`src/rtl/dac_ramp_interp_pkg.sv`:
```
// Shared types and width helpers for the DAC ramp interpolator.
// Module widths: DELTA_W = DAC_WIDTH+1, ACC_W = DAC_WIDTH+LOG2_STEPS+1.
package spgd_dac_pkg;

    typedef enum logic {
        IDLE = 1'b0,
        RAMP = 1'b1
    } ramp_state_e;

    localparam int unsigned DEF_DAC_WIDTH = 12;
    localparam int unsigned DEF_NUM_STEPS = 1024;

    function automatic int unsigned clog2(input int unsigned value);
        int unsigned r;
        r = 0;
        for (int unsigned i = 0; i < 32; i++) begin
            if ((64'd1 << i) < 64'(value)) r = i + 1;
        end
        return r;
    endfunction

    function automatic int unsigned delta_width(input int unsigned dac_width);
        return dac_width + 1;
    endfunction

    function automatic int unsigned acc_width(input int unsigned dac_width,
                                              input int unsigned num_steps);
        return dac_width + clog2(num_steps) + 1;
    endfunction

endpackage

```
`src/rtl/dac_ramp_interp_if.sv`:
```
// Setpoint/sample bus between the SPGD control logic (master) and the ramp interpolator (slave).
interface dac_ramp_interp_if
    import spgd_dac_pkg::*;
#(
    parameter int unsigned DAC_WIDTH = DEF_DAC_WIDTH
) ();

    logic                        en;
    logic                        in_valid;
    logic signed [DAC_WIDTH-1:0] in_data;
    logic                        in_ready;
    logic                        done;
    logic signed [DAC_WIDTH-1:0] data_out;

    modport master (
        output en, in_valid, in_data,
        input  in_ready, done, data_out
    );

    modport slave (
        input  en, in_valid, in_data,
        output in_ready, done, data_out
    );

endinterface

```
`src/rtl/dac_ramp_acc.sv`:
```
// Ramp datapath: latched delta, fixed-point accumulator (sample << LOG2_STEPS) and step counter.
// A load performs the first step in the same cycle so the ramp output moves one clock after accept.
module dac_ramp_acc
    import spgd_dac_pkg::*;
#(
    parameter int unsigned DAC_WIDTH = DEF_DAC_WIDTH,
    parameter int unsigned NUM_STEPS = DEF_NUM_STEPS
) (
    input  logic                        clk,
    input  logic                        rst,
    input  logic                        load,
    input  logic                        step,
    input  logic                        realign,
    input  logic signed [DAC_WIDTH-1:0] target,
    output logic signed [DAC_WIDTH-1:0] sample,
    output logic                        last_step
);

    localparam int unsigned LOG2_STEPS = clog2(NUM_STEPS);
    localparam int unsigned DELTA_W    = delta_width(DAC_WIDTH);
    localparam int unsigned ACC_W      = acc_width(DAC_WIDTH, NUM_STEPS);

    logic signed [DELTA_W-1:0]    delta_q, delta_d, new_delta;
    logic signed [ACC_W-1:0]      acc_q, acc_d;
    logic        [LOG2_STEPS-1:0] cnt_q, cnt_d;

    assign sample    = acc_q[LOG2_STEPS +: DAC_WIDTH];
    assign last_step = (cnt_q == LOG2_STEPS'(NUM_STEPS - 1));

    always_comb begin
        delta_d   = delta_q;
        acc_d     = acc_q;
        cnt_d     = cnt_q;
        new_delta = {target[DAC_WIDTH-1], target} - {sample[DAC_WIDTH-1], sample};
        if (load) begin
            delta_d = new_delta;
            acc_d   = acc_q + {{LOG2_STEPS{new_delta[DELTA_W-1]}}, new_delta};
            cnt_d   = LOG2_STEPS'(1);
        end else if (step) begin
            acc_d = acc_q + {{LOG2_STEPS{delta_q[DELTA_W-1]}}, delta_q};
            cnt_d = cnt_q + 1'b1;
        end else if (realign) begin
            // drop the fraction so the next ramp starts exactly at the held sample
            acc_d = {acc_q[ACC_W-1:LOG2_STEPS], {LOG2_STEPS{1'b0}}};
        end
    end

    always_ff @(posedge clk or posedge rst) begin
        if (rst) begin
            delta_q <= '0;
            acc_q   <= '0;
            cnt_q   <= '0;
        end else begin
            delta_q <= delta_d;
            acc_q   <= acc_d;
            cnt_q   <= cnt_d;
        end
    end

endmodule

```
`src/rtl/dac_ramp_interp.sv`:
```
// Expands each accepted DAC setpoint into NUM_STEPS per-clock samples ramping linearly to it.
// Build option: DAC_RAMP_OFFSET_BINARY_EN inverts the output MSB for offset-binary DACs.
module dac_ramp_interp
    import spgd_dac_pkg::*;
#(
    parameter int unsigned DAC_WIDTH = DEF_DAC_WIDTH,
    parameter int unsigned NUM_STEPS = DEF_NUM_STEPS
) (
    input  logic              CLK,
    input  logic              RST,
    dac_ramp_interp_if.slave  bus
);

    ramp_state_e                 state_q, state_d;
    logic                        done_q, done_d;
    logic                        load, step, realign, last_step;
    logic signed [DAC_WIDTH-1:0] sample;

    assign bus.in_ready = (state_q == IDLE) && bus.en && !RST;
    assign bus.done     = done_q;

    always_comb begin
        state_d = state_q;
        done_d  = 1'b0;
        load    = 1'b0;
        step    = 1'b0;
        realign = 1'b0;
        if (!bus.en) begin
            state_d = IDLE;
            realign = 1'b1;
        end else begin
            unique case (state_q)
                IDLE: begin
                    if (bus.in_valid) begin
                        load    = 1'b1;
                        state_d = RAMP;
                    end
                end
                RAMP: begin
                    step = 1'b1;
                    if (last_step) begin
                        state_d = IDLE;
                        done_d  = 1'b1;
                    end
                end
                default: state_d = IDLE;
            endcase
        end
    end

    always_ff @(posedge CLK or posedge RST) begin
        if (RST) begin
            state_q <= IDLE;
            done_q  <= 1'b0;
        end else begin
            state_q <= state_d;
            done_q  <= done_d;
        end
    end

    dac_ramp_acc #(
        .DAC_WIDTH (DAC_WIDTH),
        .NUM_STEPS (NUM_STEPS)
    ) u_acc (
        .clk       (CLK),
        .rst       (RST),
        .load      (load),
        .step      (step),
        .realign   (realign),
        .target    (bus.in_data),
        .sample    (sample),
        .last_step (last_step)
    );

`ifdef DAC_RAMP_OFFSET_BINARY_EN
    assign bus.data_out = {~sample[DAC_WIDTH-1], sample[DAC_WIDTH-2:0]};
`else
    assign bus.data_out = sample;
`endif

endmodule

```
`src/flat_wrapper.sv`:
```
// flat-port wrapper written by rule: the top's interface ports become plain ports
module dac_ramp_interp_flat import spgd_dac_pkg::*;
#(
    parameter int unsigned DAC_WIDTH = DEF_DAC_WIDTH,
    parameter int unsigned NUM_STEPS = DEF_NUM_STEPS
)
  (CLK, RST, bus_en, bus_in_valid, bus_in_data, bus_in_ready, bus_done, bus_data_out);
  dac_ramp_interp_if #(.DAC_WIDTH(DAC_WIDTH)) bus_i ();
  input  logic CLK;
  input  logic RST;
  input wire logic [$bits(bus_i.en)-1:0] bus_en;
  input wire logic [$bits(bus_i.in_valid)-1:0] bus_in_valid;
  input wire logic [$bits(bus_i.in_data)-1:0] bus_in_data;
  output wire logic [$bits(bus_i.in_ready)-1:0] bus_in_ready;
  output wire logic [$bits(bus_i.done)-1:0] bus_done;
  output wire logic [$bits(bus_i.data_out)-1:0] bus_data_out;
  assign bus_i.en = bus_en;
  assign bus_i.in_valid = bus_in_valid;
  assign bus_i.in_data = bus_in_data;
  assign bus_in_ready = bus_i.in_ready;
  assign bus_done = bus_i.done;
  assign bus_data_out = bus_i.data_out;
  dac_ramp_interp #(.DAC_WIDTH(DAC_WIDTH), .NUM_STEPS(NUM_STEPS)) u_core (.CLK(CLK), .RST(RST), .bus(bus_i));
endmodule
```
`config.mk`:
```
export PLATFORM = asap7
export DESIGN_NAME = dac_ramp_interp_flat
export DESIGN_NICKNAME = d
export VERILOG_FILES = /design/src/rtl/dac_ramp_interp_pkg.sv /design/src/rtl/dac_ramp_interp_if.sv /design/src/rtl/dac_ramp_acc.sv /design/src/rtl/dac_ramp_interp.sv /design/src/flat_wrapper.sv
export SDC_FILE = /design/constraint.sdc
export NUM_CORES = 1
export LEC_CHECK = 0
export BUFFER_PORTS_ARGS = -buffer_cell BUFx3_ASAP7_75t_R
export CAP_MARGIN = 10
export CORE_MARGIN = 1
export CORE_UTILIZATION = 25
export CORNER = BC
export CTS_BUF_LIST = BUFx8_ASAP7_75t_R
export DETAILED_ROUTE_END_ITERATION = 10
export PLACE_DENSITY_LB_ADDON = 0.15
export SLEW_MARGIN = 30
export SYNTH_ARGS = -nofsm -noshare
export SYNTH_HDL_FRONTEND = slang
export SYNTH_SLANG_ARGS = --single-unit
```
`constraint.sdc`:
```
# times in ps, capacitances in fF
create_clock -name CLK -period 500 [get_ports CLK]
set_clock_uncertainty 20 [all_clocks]
set_input_delay 50 -clock CLK [delete_from_list [all_inputs] [get_ports CLK]]
set_output_delay 50 -clock CLK [all_outputs]
set_load 5 [all_outputs]
```
==> results of run 1 <==
==> synthesized netlist by cell type, drive strengths merged (3+ instances only) <==
| master | instances |
|---|---|
| OAI21 | 19 |
| NAND3 | 6 |
| AND2 | 29 |
| OR2 | 24 |
| AOI211 | 11 |
| AO22 | 4 |
| AOI21 | 11 |
| OR5 | 3 |
| OA31 | 3 |
| AND3 | 27 |
| DFFASRHQN | 47 |
| AO21 | 48 |
| AO32 | 13 |
| AOI22 | 3 |
| NOR2 | 20 |
| NOR3 | 5 |
| AND4 | 8 |
| XOR2 | 25 |
| XNOR2 | 44 |
| NAND2 | 27 |
| OA211 | 14 |
| OA21 | 25 |
| OR4 | 11 |
| AO31 | 5 |
| BUF | 62 |
| OA22 | 6 |
| MAJ | 27 |
| AO221 | 8 |
| INV | 52 |
| OR3 | 21 |
| FA | 7 |
==> flip-flops by register name, summed over array words and instances, names as in the netlist <==
signal                count
u_core.bus.done           1
u_core.state_q            1
u_core.u_acc.acc_q       22
u_core.u_acc.delta_q     13
u_core.u_acc.cnt_q       10
==> final timing paths <==
path	start	end	slack, ps	cells past startpoint
min reg2reg	u_core.u_acc.cnt_q[2]	u_core.u_acc.cnt_q[2]	25	1
max reg2reg	u_core.u_acc.acc_q[14]	u_core.u_acc.acc_q[18]	37	17
max	u_core.u_acc.acc_q[14]	u_core.u_acc.acc_q[18]	37	17
max in group asynchronous	RST	u_core.u_acc.acc_q[18]	367	5
min in group CLK	bus_en	u_core.u_acc.acc_q[0]	13	2
min	RST	u_core.u_acc.delta_q[6]	12	3
==> power breakdown <==
| group | internal [mW] | switching (mW) | leakage, nW |
|---|---|---|---|
| Sequential | 0.202 | 0.100 | 5.28 |
| Combinational | 0.789 | 0.742 | 44.2 |
| Clock | 0.0507 | 0.0615 | 1.01 |
| Total | 1.04 | 0.903 | 50.5 |
==> logic make-up after synthesis <==
family / synth area share (%)
AND/OR/NAND/NOR: 21.6
AO/OA/AOI/OAI: 26.7
buffers and inverters: 8.92
XOR/XNOR: 14.1
flip-flops: 22.4
adder cells (fa/ha/maj): 6.24
other: 0.0549
==> per-stage QoR <==
stage | instances | util [%] | setup slack, ps
2_1_floorplan | 670 | - | 13.6
3_3_place_gp | 783 | 27.0 | 42.3
3_5_place_dp | 783 | 27.0 | 39.1
4_1_cts | 791 | 27.5 | 37.2
5_1_grt | 794 | 27.7 | 24.0
6_report | 794 | 27.7 | 36.8
==> final cells by class <==
| cell class | count | area share, % |
|---|---|---|
| clock buffers | 5 | 1.01 |
| flip-flops and latches | 47 | 20.6 |
| clock inverters | 3 | 0.841 |
| multi-input cells | 462 | 63.1 |
| tie cells | 47 | 2.37 |
| repair buffers | 48 | 5.10 |
| well taps | 130 | 4.38 |
| inverters | 52 | 2.63 |
==> critical path, stage by stage (launching register included) <==
cell	delay (ps)
DFFASRHQNx1_ASAP7_75t_R	65
AO22x2_ASAP7_75t_R	36
OA211x2_ASAP7_75t_R	23
OA211x2_ASAP7_75t_R	35
OR2x2_ASAP7_75t_R	21
MAJx2_ASAP7_75t_R	20
MAJx2_ASAP7_75t_R	20
INVx1_ASAP7_75t_R	9
FAx1_ASAP7_75t_R	31
BUFx3_ASAP7_75t_R	22
OAI21x1_ASAP7_75t_R	8
OR4x1_ASAP7_75t_R	29
AND2x2_ASAP7_75t_R	19
OA22x2_ASAP7_75t_R	19
OA31x2_ASAP7_75t_R	20
XNOR2x1_ASAP7_75t_R	14
AO32x1_ASAP7_75t_R	25
XNOR2x1_ASAP7_75t_R	10
==> metal layers <==
metal,share of wire [%],track usage [%],vias to the layer above
M7,0,0,-
M6,0,0,0
M5,1.8,0.997,0
M4,5.6,1.24,33
M3,51,13.5,255
M2,42,14.6,3505
M1,-,-,2176
==> results.txt, run 1 <==
----------------------------------------------------
[Floorplan]
  # IOs ... 30
  Starting utilization of the core area ... 25.5%
  Number of rows in the core area ... 65
  Die ar. ... 394 sq um
  Vertical die dimension ... 19.8 um
  CORE AREA ... 313 sq um
  Die W ... 19.8 um

[Routing]
  Total length of routed M4 wires ... 114 um
  Routed length per instance ... 2.59 um
  Total number of vias ... 5969
  DR WL M3 ... 1050 um
  Wl on M2 ... 856 um
  Total iterations of the first detailed-routing run ... 4
  DRC Markers ... 0
  Avg Vias per Cell ... 7.52
  DRT Wirelength ... 2050 um
  DR iter-0 viols ... 171
  Remaining antenna violation count ... 0

[Pwr]
  Worst IR drop on VDD ... 3660 uV
  Pleak ... 50.5 nW
  Power after layout ... 1.94 mW
  Power density cells ... 22400 nW/um^2

[Logic synthesis]
  Register area share after synthesis ... 22.4%
  Average size of a mapped cell ... 0.128 sq um
  Mapped cell area ... 79.6 sq um
  Async set-reset flop share out of synthesis ... 100%
  Cells after synthesis ... 624
  Number of distinct library cells after synthesis ... 45
  Most common flop cell mapped by yosys ... DFFASRHQNx1_ASAP7_75t_R
  Number of synthesis warnings ... 1
  Share of Yosys cell area claimed by the top area cell type ... 22.4%
  Cell types with the largest area share after synthesis ... DFFASRHQNx1_ASAP7_75t_R, XNOR2x2_ASAP7_75t_R, AO21x1_ASAP7_75t_R
  Synth area leader ... DFFASRHQNx1_ASAP7_75t_R
  Register bit total from synthesis ... 47

[Placement]
  Routability Congestion ... 0.584
  Number of port buffers ... 29
  Placed instance area ... 84.5 sq um
  Post-detail-place hpwl ... 1570 um

[GRT]
  Number of global-route vias before repair ... 5469
  Global-route wire length before repair ... 3060 um
  Total routing usage reported by global routing ... 6.32%
  Maximum number of pins on one net before global-route repair ... 32
  Global route total overflow ... 0

[Clock tree]
  Clk sink count ... 47
  TritonCTS clock tree ... done
  CTS Root Buffer Type ... BUFx8_ASAP7_75t_R
  Htree depth ... 2
  Maximum root-to-sink buffer count ... 2
  Clock latency on the worst-skew pair ... 40 ps
  Cells resized by post-CTS repair ... 0
  Cts bufs inserted ... 5
  Number of buffers added to fix hold violations after cts ... 0
  Clock transition at the registers of the reported paths ... 16 ps
  Post-CTS setup buffer count ... 0

[Timing]
  Headroom to the max-slew limit ... 62.6%
  Unrepaired setup endpoints after global routing ... no
  Final Setup Violations ... 0
  Final Hold Viols ... 0
  Final Slew Violations ... 0
  Fin Setup TNS ... 0 ps
  Final critical-path share of the clock period ... 92.6%
  Hold_ws ... 11.8 ps
  Minimum clock period ... 463 ps
  Worst Max-Slew Pin Slew ... 120 ps
  Fmax ... 2160 MHz

[Worst setup path]
  Required @ worst endpoint ... 506 ps
  Maximum fanout count along the critical path ... 8
  Kind of capture point of the worst setup path ... flop
  Arr. time, crit path ... 470 ps
  Category of the worst setup path launch point ... flop
  Kind of critical path ... flop to flop

[Hold path]
  Worst min-delay path class ... primary input to async pin

[Finish]
  Area growth syn-to-layout ... 8.79%
  Total inserted antenna cells ... 0
  Commonest cells after routing, fill and taps aside ... INVx1_ASAP7_75t_R, DFFASRHQNx1_ASAP7_75t_R, TIEHIx1_ASAP7_75t_R
  Post-Layout Inst Area ... 86.6 sq um
  Nets@finish ... 686
  Count of fill cells added during filler insertion ... 1435
  Area taken by multi-input logic gates ... 54.7 sq um
  Area taken by flip-flops and latches ... 17.8 sq um
  Fraction of final layout cells sized beyond drive strength 1 ... 38.7%
  Most common library cell in the layout ignoring fill and taps ... INVx1_ASAP7_75t_R

[Status]
  Result of the run ... completed

[Job]
  Number of max-cap violations ... 0

----------------------------------------------------
(Power assumes the default switching activity.)
==> inputs of run 2 (changes only) <==
==> constraint.sdc (replaced) <==
# times in ps, capacitances in fF
create_clock -name CLK -period 485 [get_ports CLK]
set_clock_uncertainty 20 [all_clocks]
set_input_delay 48.5 -clock CLK [delete_from_list [all_inputs] [get_ports CLK]]
set_output_delay 48.5 -clock CLK [all_outputs]
set_load 5 [all_outputs]
==> results.txt, run 2 (synthesized netlist as in run 1, its figures left out) <==
----------------------------------------------------
[Worst setup path]
  Capturing point of the worst reg2reg path ... u_core.u_acc.acc_q[18]
  Setup slack of the most critical reg-to-reg path ... 32 ps (-4 ps)
  Required @ worst endpoint ... 492 ps (-14 ps)
  RR Startpoint ... u_core.u_acc.acc_q[17]
  Maximum fanout count along the critical path ... 6 (-2)
  Kind of critical path ... flop to flop
  Arr. time, crit path ... 460 ps (-10 ps)
  Category of the worst setup path launch point ... flop
  Logic depth of the worst register-to-register path ... 17 (unchanged)
  Kind of capture point of the worst setup path ... flop

[Timing]
  Final Hold Viols ... 0 (unchanged)
  Final critical-path share of the clock period ... 93.3% (+0.68 points)
  Final Setup Violations ... 0 (unchanged)
  Unrepaired setup endpoints after global routing ... no
  Headroom to the max-slew limit ... 63.8% (+1.1 points)
  Worst Max-Slew Pin Slew ... 116 ps (-3.66 ps)
  Final setup margin ... 32.4 ps (-4.41 ps)
  Fin Setup TNS ... 0 ps (unchanged)
  Minimum clock period ... 453 ps (-10.6 ps)
  Fmax ... 2210 MHz (+2.3%)
  Final Slew Violations ... 0 (unchanged)

[Finish]
  Nets@finish ... 688 (+0.29%)
  Count of fill cells added during filler insertion ... 1458 (+1.6%)
  Top register by number of flip-flops ... u_core.u_acc.acc_q
  Regs by FF count ... u_core.u_acc.acc_q x22, u_core.u_acc.delta_q x13, u_core.u_acc.cnt_q x10
  Most common library cell in the layout ignoring fill and taps ... INVx1_ASAP7_75t_R
  Area taken by multi-input logic gates ... 54.7 sq um (unchanged)
  Area taken by flip-flops and latches ... 17.8 sq um (unchanged)
  Total inserted antenna cells ... 0 (unchanged)
  Final non-filler cell total ... 796 (+0.25%)
  Fraction of final layout cells sized beyond drive strength 1 ... 38.9% (+0.18 points)
  Commonest cells after routing, fill and taps aside ... INVx1_ASAP7_75t_R, BUFx3_ASAP7_75t_R, DFFASRHQNx1_ASAP7_75t_R, TIEHIx1_ASAP7_75t_R, AO21x1_ASAP7_75t_R
  Area growth syn-to-layout ... 8.77% (about the same)
  Post-Layout Inst Area ... 86.6 sq um (about the same)
  Number of flip-flops under the largest register name ... 22 (unchanged)

[Pwr]
  Worst IR drop on VDD ... 3550 uV (-3.1%)
  Power after layout ... 2.01 mW (+3.1%)
  Power density cells ... 23100 nW/um^2 (+3.1%)
  Pleak ... 50.7 nW (+0.37%)

[Clock tree]
  Cts bufs inserted ... 5 (unchanged)
  Htree depth ... 2 (unchanged)
  Clock transition at the registers of the reported paths ... 16 ps (about the same)
  CTS Root Buffer Type ... BUFx8_ASAP7_75t_R
  Clock latency on the worst-skew pair ... 40 ps (about the same)
  TritonCTS clock tree ... done
  Clk sink count ... 47 (unchanged)
  Maximum root-to-sink buffer count ... 2 (unchanged)

[GRT]
  Global route total overflow ... 0 (unchanged)
  Global-route wire length before repair ... 3010 um (-1.6%)
  GR Layer Usage M2 ... 14.7% (+0.016 points)
  M3 Use GR ... 13.2% (-0.33 points)
  Highest-utilization routing layer at the global route stage ... M2
  Total routing usage reported by global routing ... 6.22% (-0.10 points)
  Maximum number of pins on one net before global-route repair ... 29 (-9.4%)
  Number of global-route vias before repair ... 5309 (-2.9%)
  M4 track demand over resource in global routing ... 1.02% (-0.21 points)

[Placement]
  Placed Cells incl. Taps ... 787 (+0.51%)
  Placed instance area ... 85.1 sq um (+0.69%)
  Post-detail-place hpwl ... 1580 um (+0.38%)
  Setup Slack @ Placement ... 27.5 ps (-11.6 ps)
  Routability Congestion ... 0.581 (-0.60%)
  Number of port buffers ... 29 (unchanged)

[Routing]
  Total iterations of the first detailed-routing run ... 4 (unchanged)
  Avg Vias per Cell ... 7.38 (-1.8%)
  DR iter-0 viols ... 151 (-12%)
  Remaining antenna violation count ... 0 (unchanged)
  Routed length per instance ... 2.54 um (-1.7%)
  DRC Markers ... 0 (unchanged)
  DRT Wirelength ... 2020 um (-1.4%)
  Total number of vias ... 5876 (-1.6%)

[Floorplan]
  Number of rows in the core area ... 65 (unchanged)
  # IOs ... 30 (unchanged)
  CORE AREA ... 313 sq um (unchanged)
  Starting utilization of the core area ... 25.5% (unchanged)
  Die ar. ... 394 sq um (unchanged)
  Die W ... 19.8 um (unchanged)
  Vertical die dimension ... 19.8 um (unchanged)

[Status]
  Result of the run ... completed

[Job]
  Number of max-cap violations ... 0 (unchanged)

[Hold path]
  Worst min-delay path class ... primary input to async pin

----------------------------------------------------
run 2: stage by stage:
stage                     hold slack [ps]  utilization (%)
final                                10.7             27.7
after CTS                            8.95             27.7
after global placement               23.0             27.1
after floorplan                      20.7                -
after detailed placement             23.3             27.2
after global routing                 9.68             27.7
run 2: repair_timing:
| item | 4_1_cts | 5_1_grt |
|---|---|---|
| setup buffers | 0 | 0 |
| hold buffers | 1 | 0 |
| endpoints found under the hold margin | 5 | 0 |
| gates resized for setup | 0 | 0 |
run 2: how the worst max path moves through the flow:
| stage | from | endpoint | slack, ps | cells past startpoint |
|---|---|---|---|---|
| finish | u_core.u_acc.acc_q[17] | u_core.u_acc.acc_q[18] | 32 | 17 |
| detailed placement | bus_in_data[3] | u_core.u_acc.acc_q[18] | 27 | 18 |
| global placement | bus_in_data[3] | u_core.u_acc.acc_q[18] | 30 | 18 |
| global route | u_core.u_acc.acc_q[17] | u_core.u_acc.acc_q[18] | 21 | 17 |
| CTS | u_core.u_acc.acc_q[17] | u_core.u_acc.acc_q[18] | 34 | 17 |
| floorplan | bus_in_data[4] | u_core.u_acc.acc_q[21] | 0.1 | 17 |
run 2: critical path, cell delays in order, from the launching register on:
cell and delay, ps:
DFFASRHQNx1_ASAP7_75t_R 55, XOR2x2_ASAP7_75t_R 31, OA211x2_ASAP7_75t_R 27, OA211x2_ASAP7_75t_R 35, OR2x2_ASAP7_75t_R 20, MAJx2_ASAP7_75t_R 20
MAJx2_ASAP7_75t_R 20, INVx1_ASAP7_75t_R 9, FAx1_ASAP7_75t_R 31, BUFx3_ASAP7_75t_R 22, OAI21x1_ASAP7_75t_R 8, OR4x1_ASAP7_75t_R 30
AND2x2_ASAP7_75t_R 19, OA22x2_ASAP7_75t_R 19, OA31x2_ASAP7_75t_R 20, XNOR2x1_ASAP7_75t_R 14, AO32x1_ASAP7_75t_R 25, XNOR2x1_ASAP7_75t_R 10
run 2: where the power goes:
group | leakage, nW | internal [mW] | switching [mW]
registers | 5.28 | 0.208 | 0.104
logic | 44.4 | 0.816 | 0.761
clock network | 1.02 | 0.0525 | 0.0631
run 2: metal layers:
layer	vias to the layer above	routed length [um]
M6	0	0
M4	39	93
M2	3420	861
M7	-	0
M1	2180	-
M5	0	32
M3	237	1040
run 2: area by class of cell:
class / instances / share of cell area (%)
multi-input combinational: 462 / 63.1
clock buffer: 5 / 1.01
inverter: 52 / 2.63
tie: 47 / 2.37
timing repair buffer: 50 / 5.30
sequential: 47 / 20.6
tap: 130 / 4.38
clock inverter: 3 / 0.623
==> inputs of run 3 (changes only) <==
--- a/config.mk
+++ b/config.mk
@@ -8,7 +8,7 @@
 export BUFFER_PORTS_ARGS = -buffer_cell BUFx3_ASAP7_75t_R
 export CAP_MARGIN = 10
 export CORE_MARGIN = 1
-export CORE_UTILIZATION = 25
+export CORE_UTILIZATION = 40
 export CORNER = BC
 export CTS_BUF_LIST = BUFx8_ASAP7_75t_R
 export DETAILED_ROUTE_END_ITERATION = 10
==> results.txt, run 3 (synthesized netlist as in run 1, its figures left out) <==
----------------------------------------------------
[Finish]
  Nets@finish ... 685 (-0.44%)
  Number of flip-flops under the largest register name ... 22 (unchanged)
  Fraction of final layout cells sized beyond drive strength 1 ... 38.6% (-0.28 points)
  Post-Layout Inst Area ... 85.1 sq um (-1.8%)
  Most common library cell in the layout ignoring fill and taps ... INVx1_ASAP7_75t_R
  Total inserted antenna cells ... 0 (unchanged)
  Final cell utilization of the core ... 44.0% (+16 points)
  Top register by number of flip-flops ... u_core.u_acc.acc_q
  Commonest cells after routing, fill and taps aside ... INVx1_ASAP7_75t_R, BUFx3_ASAP7_75t_R, DFFASRHQNx1_ASAP7_75t_R, TIEHIx1_ASAP7_75t_R, AO21x1_ASAP7_75t_R
  Regs by FF count ... u_core.u_acc.acc_q x22, u_core.u_acc.delta_q x13, u_core.u_acc.cnt_q x10
  Area growth syn-to-layout ... 6.81%

[Routing]
  Remaining antenna violation count ... 0 (unchanged)
  Avg Vias per Cell ... 7.72 (+4.5%)
  DR iter-0 viols ... 143 (-5.3%)
  DRC Markers ... 0 (unchanged)
  DRT Wirelength ... 1850 um (-8.5%)
  Routed length per instance ... 2.42 um (-4.8%)
  Total iterations of the first detailed-routing run ... 4 (unchanged)
  Total number of vias ... 5902 (+0.44%)

[Status]
  Result of the run ... completed

[GRT]
  Global route total overflow ... 0 (unchanged)
  Total routing usage reported by global routing ... 8.58% (+2.4 points)
  Global-route wire length before repair ... 2850 um (-5.2%)
  Maximum number of pins on one net before global-route repair ... 48 (+66%)
  Number of global-route vias before repair ... 5426 (+2.2%)

[Clock tree]
  Cells resized by post-CTS repair ... 0 (unchanged)
  Post-CTS setup buffer count ... 0 (unchanged)
  CTS Root Buffer Type ... BUFx8_ASAP7_75t_R
  Htree depth ... 2 (unchanged)
  Clock latency on the worst-skew pair ... 40 ps (about the same)
  Maximum root-to-sink buffer count ... 2 (unchanged)
  TritonCTS clock tree ... done
  Clk sink count ... 47 (unchanged)
  Number of buffers added to fix hold violations after cts ... 0 (-1)
  Cts bufs inserted ... 5 (unchanged)
  Clock transition at the registers of the reported paths ... 15 ps (about the same)

[Worst setup path]
  Category of the worst setup path launch point ... flop
  Logic depth of the worst register-to-register path ... 17 (unchanged)
  Required @ worst endpoint ... 492 ps (about the same)
  Kind of capture point of the worst setup path ... flop
  Arr. time, crit path ... 456 ps (-3 ps)
  Maximum fanout count along the critical path ... 6 (unchanged)
  Critical path launch point ... u_core.u_acc.acc_q[13]
  Setup slack of the most critical reg-to-reg path ... 35 ps (+3 ps)
  Kind of critical path ... flop to flop
  RR Startpoint ... u_core.u_acc.acc_q[13]
  Critical path endpoint ... u_core.u_acc.acc_q[18]
  Capturing point of the worst reg2reg path ... u_core.u_acc.acc_q[18]

[Timing]
  Fin Setup TNS ... 0 ps (unchanged)
  Unrepaired setup endpoints after global routing ... no
  Final Setup Violations ... 0 (unchanged)
  Worst Max-Slew Pin Slew ... 132 ps (+15.6 ps)
  Final Hold Viols ... 0 (unchanged)
  Final Slew Violations ... 0 (unchanged)
  Hold_ws ... 11.9 ps (+1.21 ps)
  Fmax ... 2220 MHz (+0.61%)
  Minimum clock period ... 450 ps (-2.74 ps)
  Final critical-path share of the clock period ... 92.8% (-0.57 points)
  Headroom to the max-slew limit ... 58.9% (-4.9 points)

[Hold path]
  Worst min-delay path class ... primary input to flop
  Cells on Worst Hold Path ... 2

[Floorplan]
  Vertical die dimension ... 16.1 um (-19%)
  Die ar. ... 260 sq um (-34%)
  Die W ... 16.1 um (-19%)
  CORE AREA ... 193 sq um (-38%)
  # IOs ... 30 (unchanged)
  Starting utilization of the core area ... 41.2% (+16 points)
  Number of rows in the core area ... 51 (-22%)

[Placement]
  Routability Congestion ... 0.566 (-2.5%)
  Post-detail-place hpwl ... 1400 um (-11%)
  Number of port buffers ... 29 (unchanged)
  Placed instance area ... 83.9 sq um (-1.4%)

[Job]
  Number of max-cap violations ... 0 (unchanged)

[Pwr]
  Pleak ... 50.2 nW (-0.96%)
  Worst IR drop on VDD ... 3860 uV (+8.8%)
  Power after layout ... 1.99 mW (-0.62%)
  Power density cells ... 23400 nW/um^2 (+1.2%)

----------------------------------------------------
run 3: cell types whose count changed in the layout (fill, tap and decap cells not counted), sizes merged:
cell / change
BUF: -3
CKINVDC: -1
INV: +1
run 3: critical path, stage by stage (launching register included):
cell,delay [ps]
DFFASRHQNx1_ASAP7_75t_R,53
XOR2x2_ASAP7_75t_R,33
OA211x2_ASAP7_75t_R,25
OA211x2_ASAP7_75t_R,35
OR2x2_ASAP7_75t_R,20
MAJx2_ASAP7_75t_R,20
MAJx2_ASAP7_75t_R,20
INVx1_ASAP7_75t_R,9
FAx1_ASAP7_75t_R,32
BUFx3_ASAP7_75t_R,22
OAI21x1_ASAP7_75t_R,8
OR4x1_ASAP7_75t_R,29
AND2x2_ASAP7_75t_R,19
OA22x2_ASAP7_75t_R,19
OA31x2_ASAP7_75t_R,20
XNOR2x1_ASAP7_75t_R,14
AO32x1_ASAP7_75t_R,25
XNOR2x1_ASAP7_75t_R,10
run 3: cell type report:
type	instances	area, sq um
fill	980	108
multi-input combinational	462	54.7
sequential	47	17.8
timing repair buffer	47	4.11
tap	102	2.97
inverter	52	2.27
tie	47	2.06
clock buffer	5	0.875
clock inverter	3	0.277
run 3: metal layers:
layer	vias up	wire length (um)	track usage [%]
M7	-	0	0
M6	0	0	0
M5	0	30	1.49
M4	24	108	1.65
M3	255	987	19.1
M2	3449	725	19.1
M1	2174	-	-
run 3: stage by stage:
step                setup WS [ps]  cells
floorplan                   0.108    670
global placement             31.4    757
detailed placement           29.3    757
CTS                          37.0    765
global route                 25.8    765
finish                       35.1    765
run 3: worst min-delay path by stage:
stage	endpoint	start	slack, ps
after global routing	u_core.u_acc.acc_q[0]	bus_en	10
after CTS	u_core.u_acc.acc_q[0]	bus_en	10
after global placement	u_core.u_acc.cnt_q[2]	u_core.u_acc.cnt_q[2]	24
after detailed placement	u_core.u_acc.cnt_q[2]	u_core.u_acc.cnt_q[2]	23
after floorplan	u_core.u_acc.cnt_q[2]	u_core.u_acc.cnt_q[2]	21
final	u_core.u_acc.acc_q[0]	bus_en	12
run 3: power by group:
part | switching (mW) | total, mW | internal (mW) | leakage (nW)
Combinational | 0.753 | 1.57 | 0.815 | 43.9
Sequential | 0.106 | 0.315 | 0.208 | 5.28
Clock | 0.0590 | 0.110 | 0.0512 | 0.973
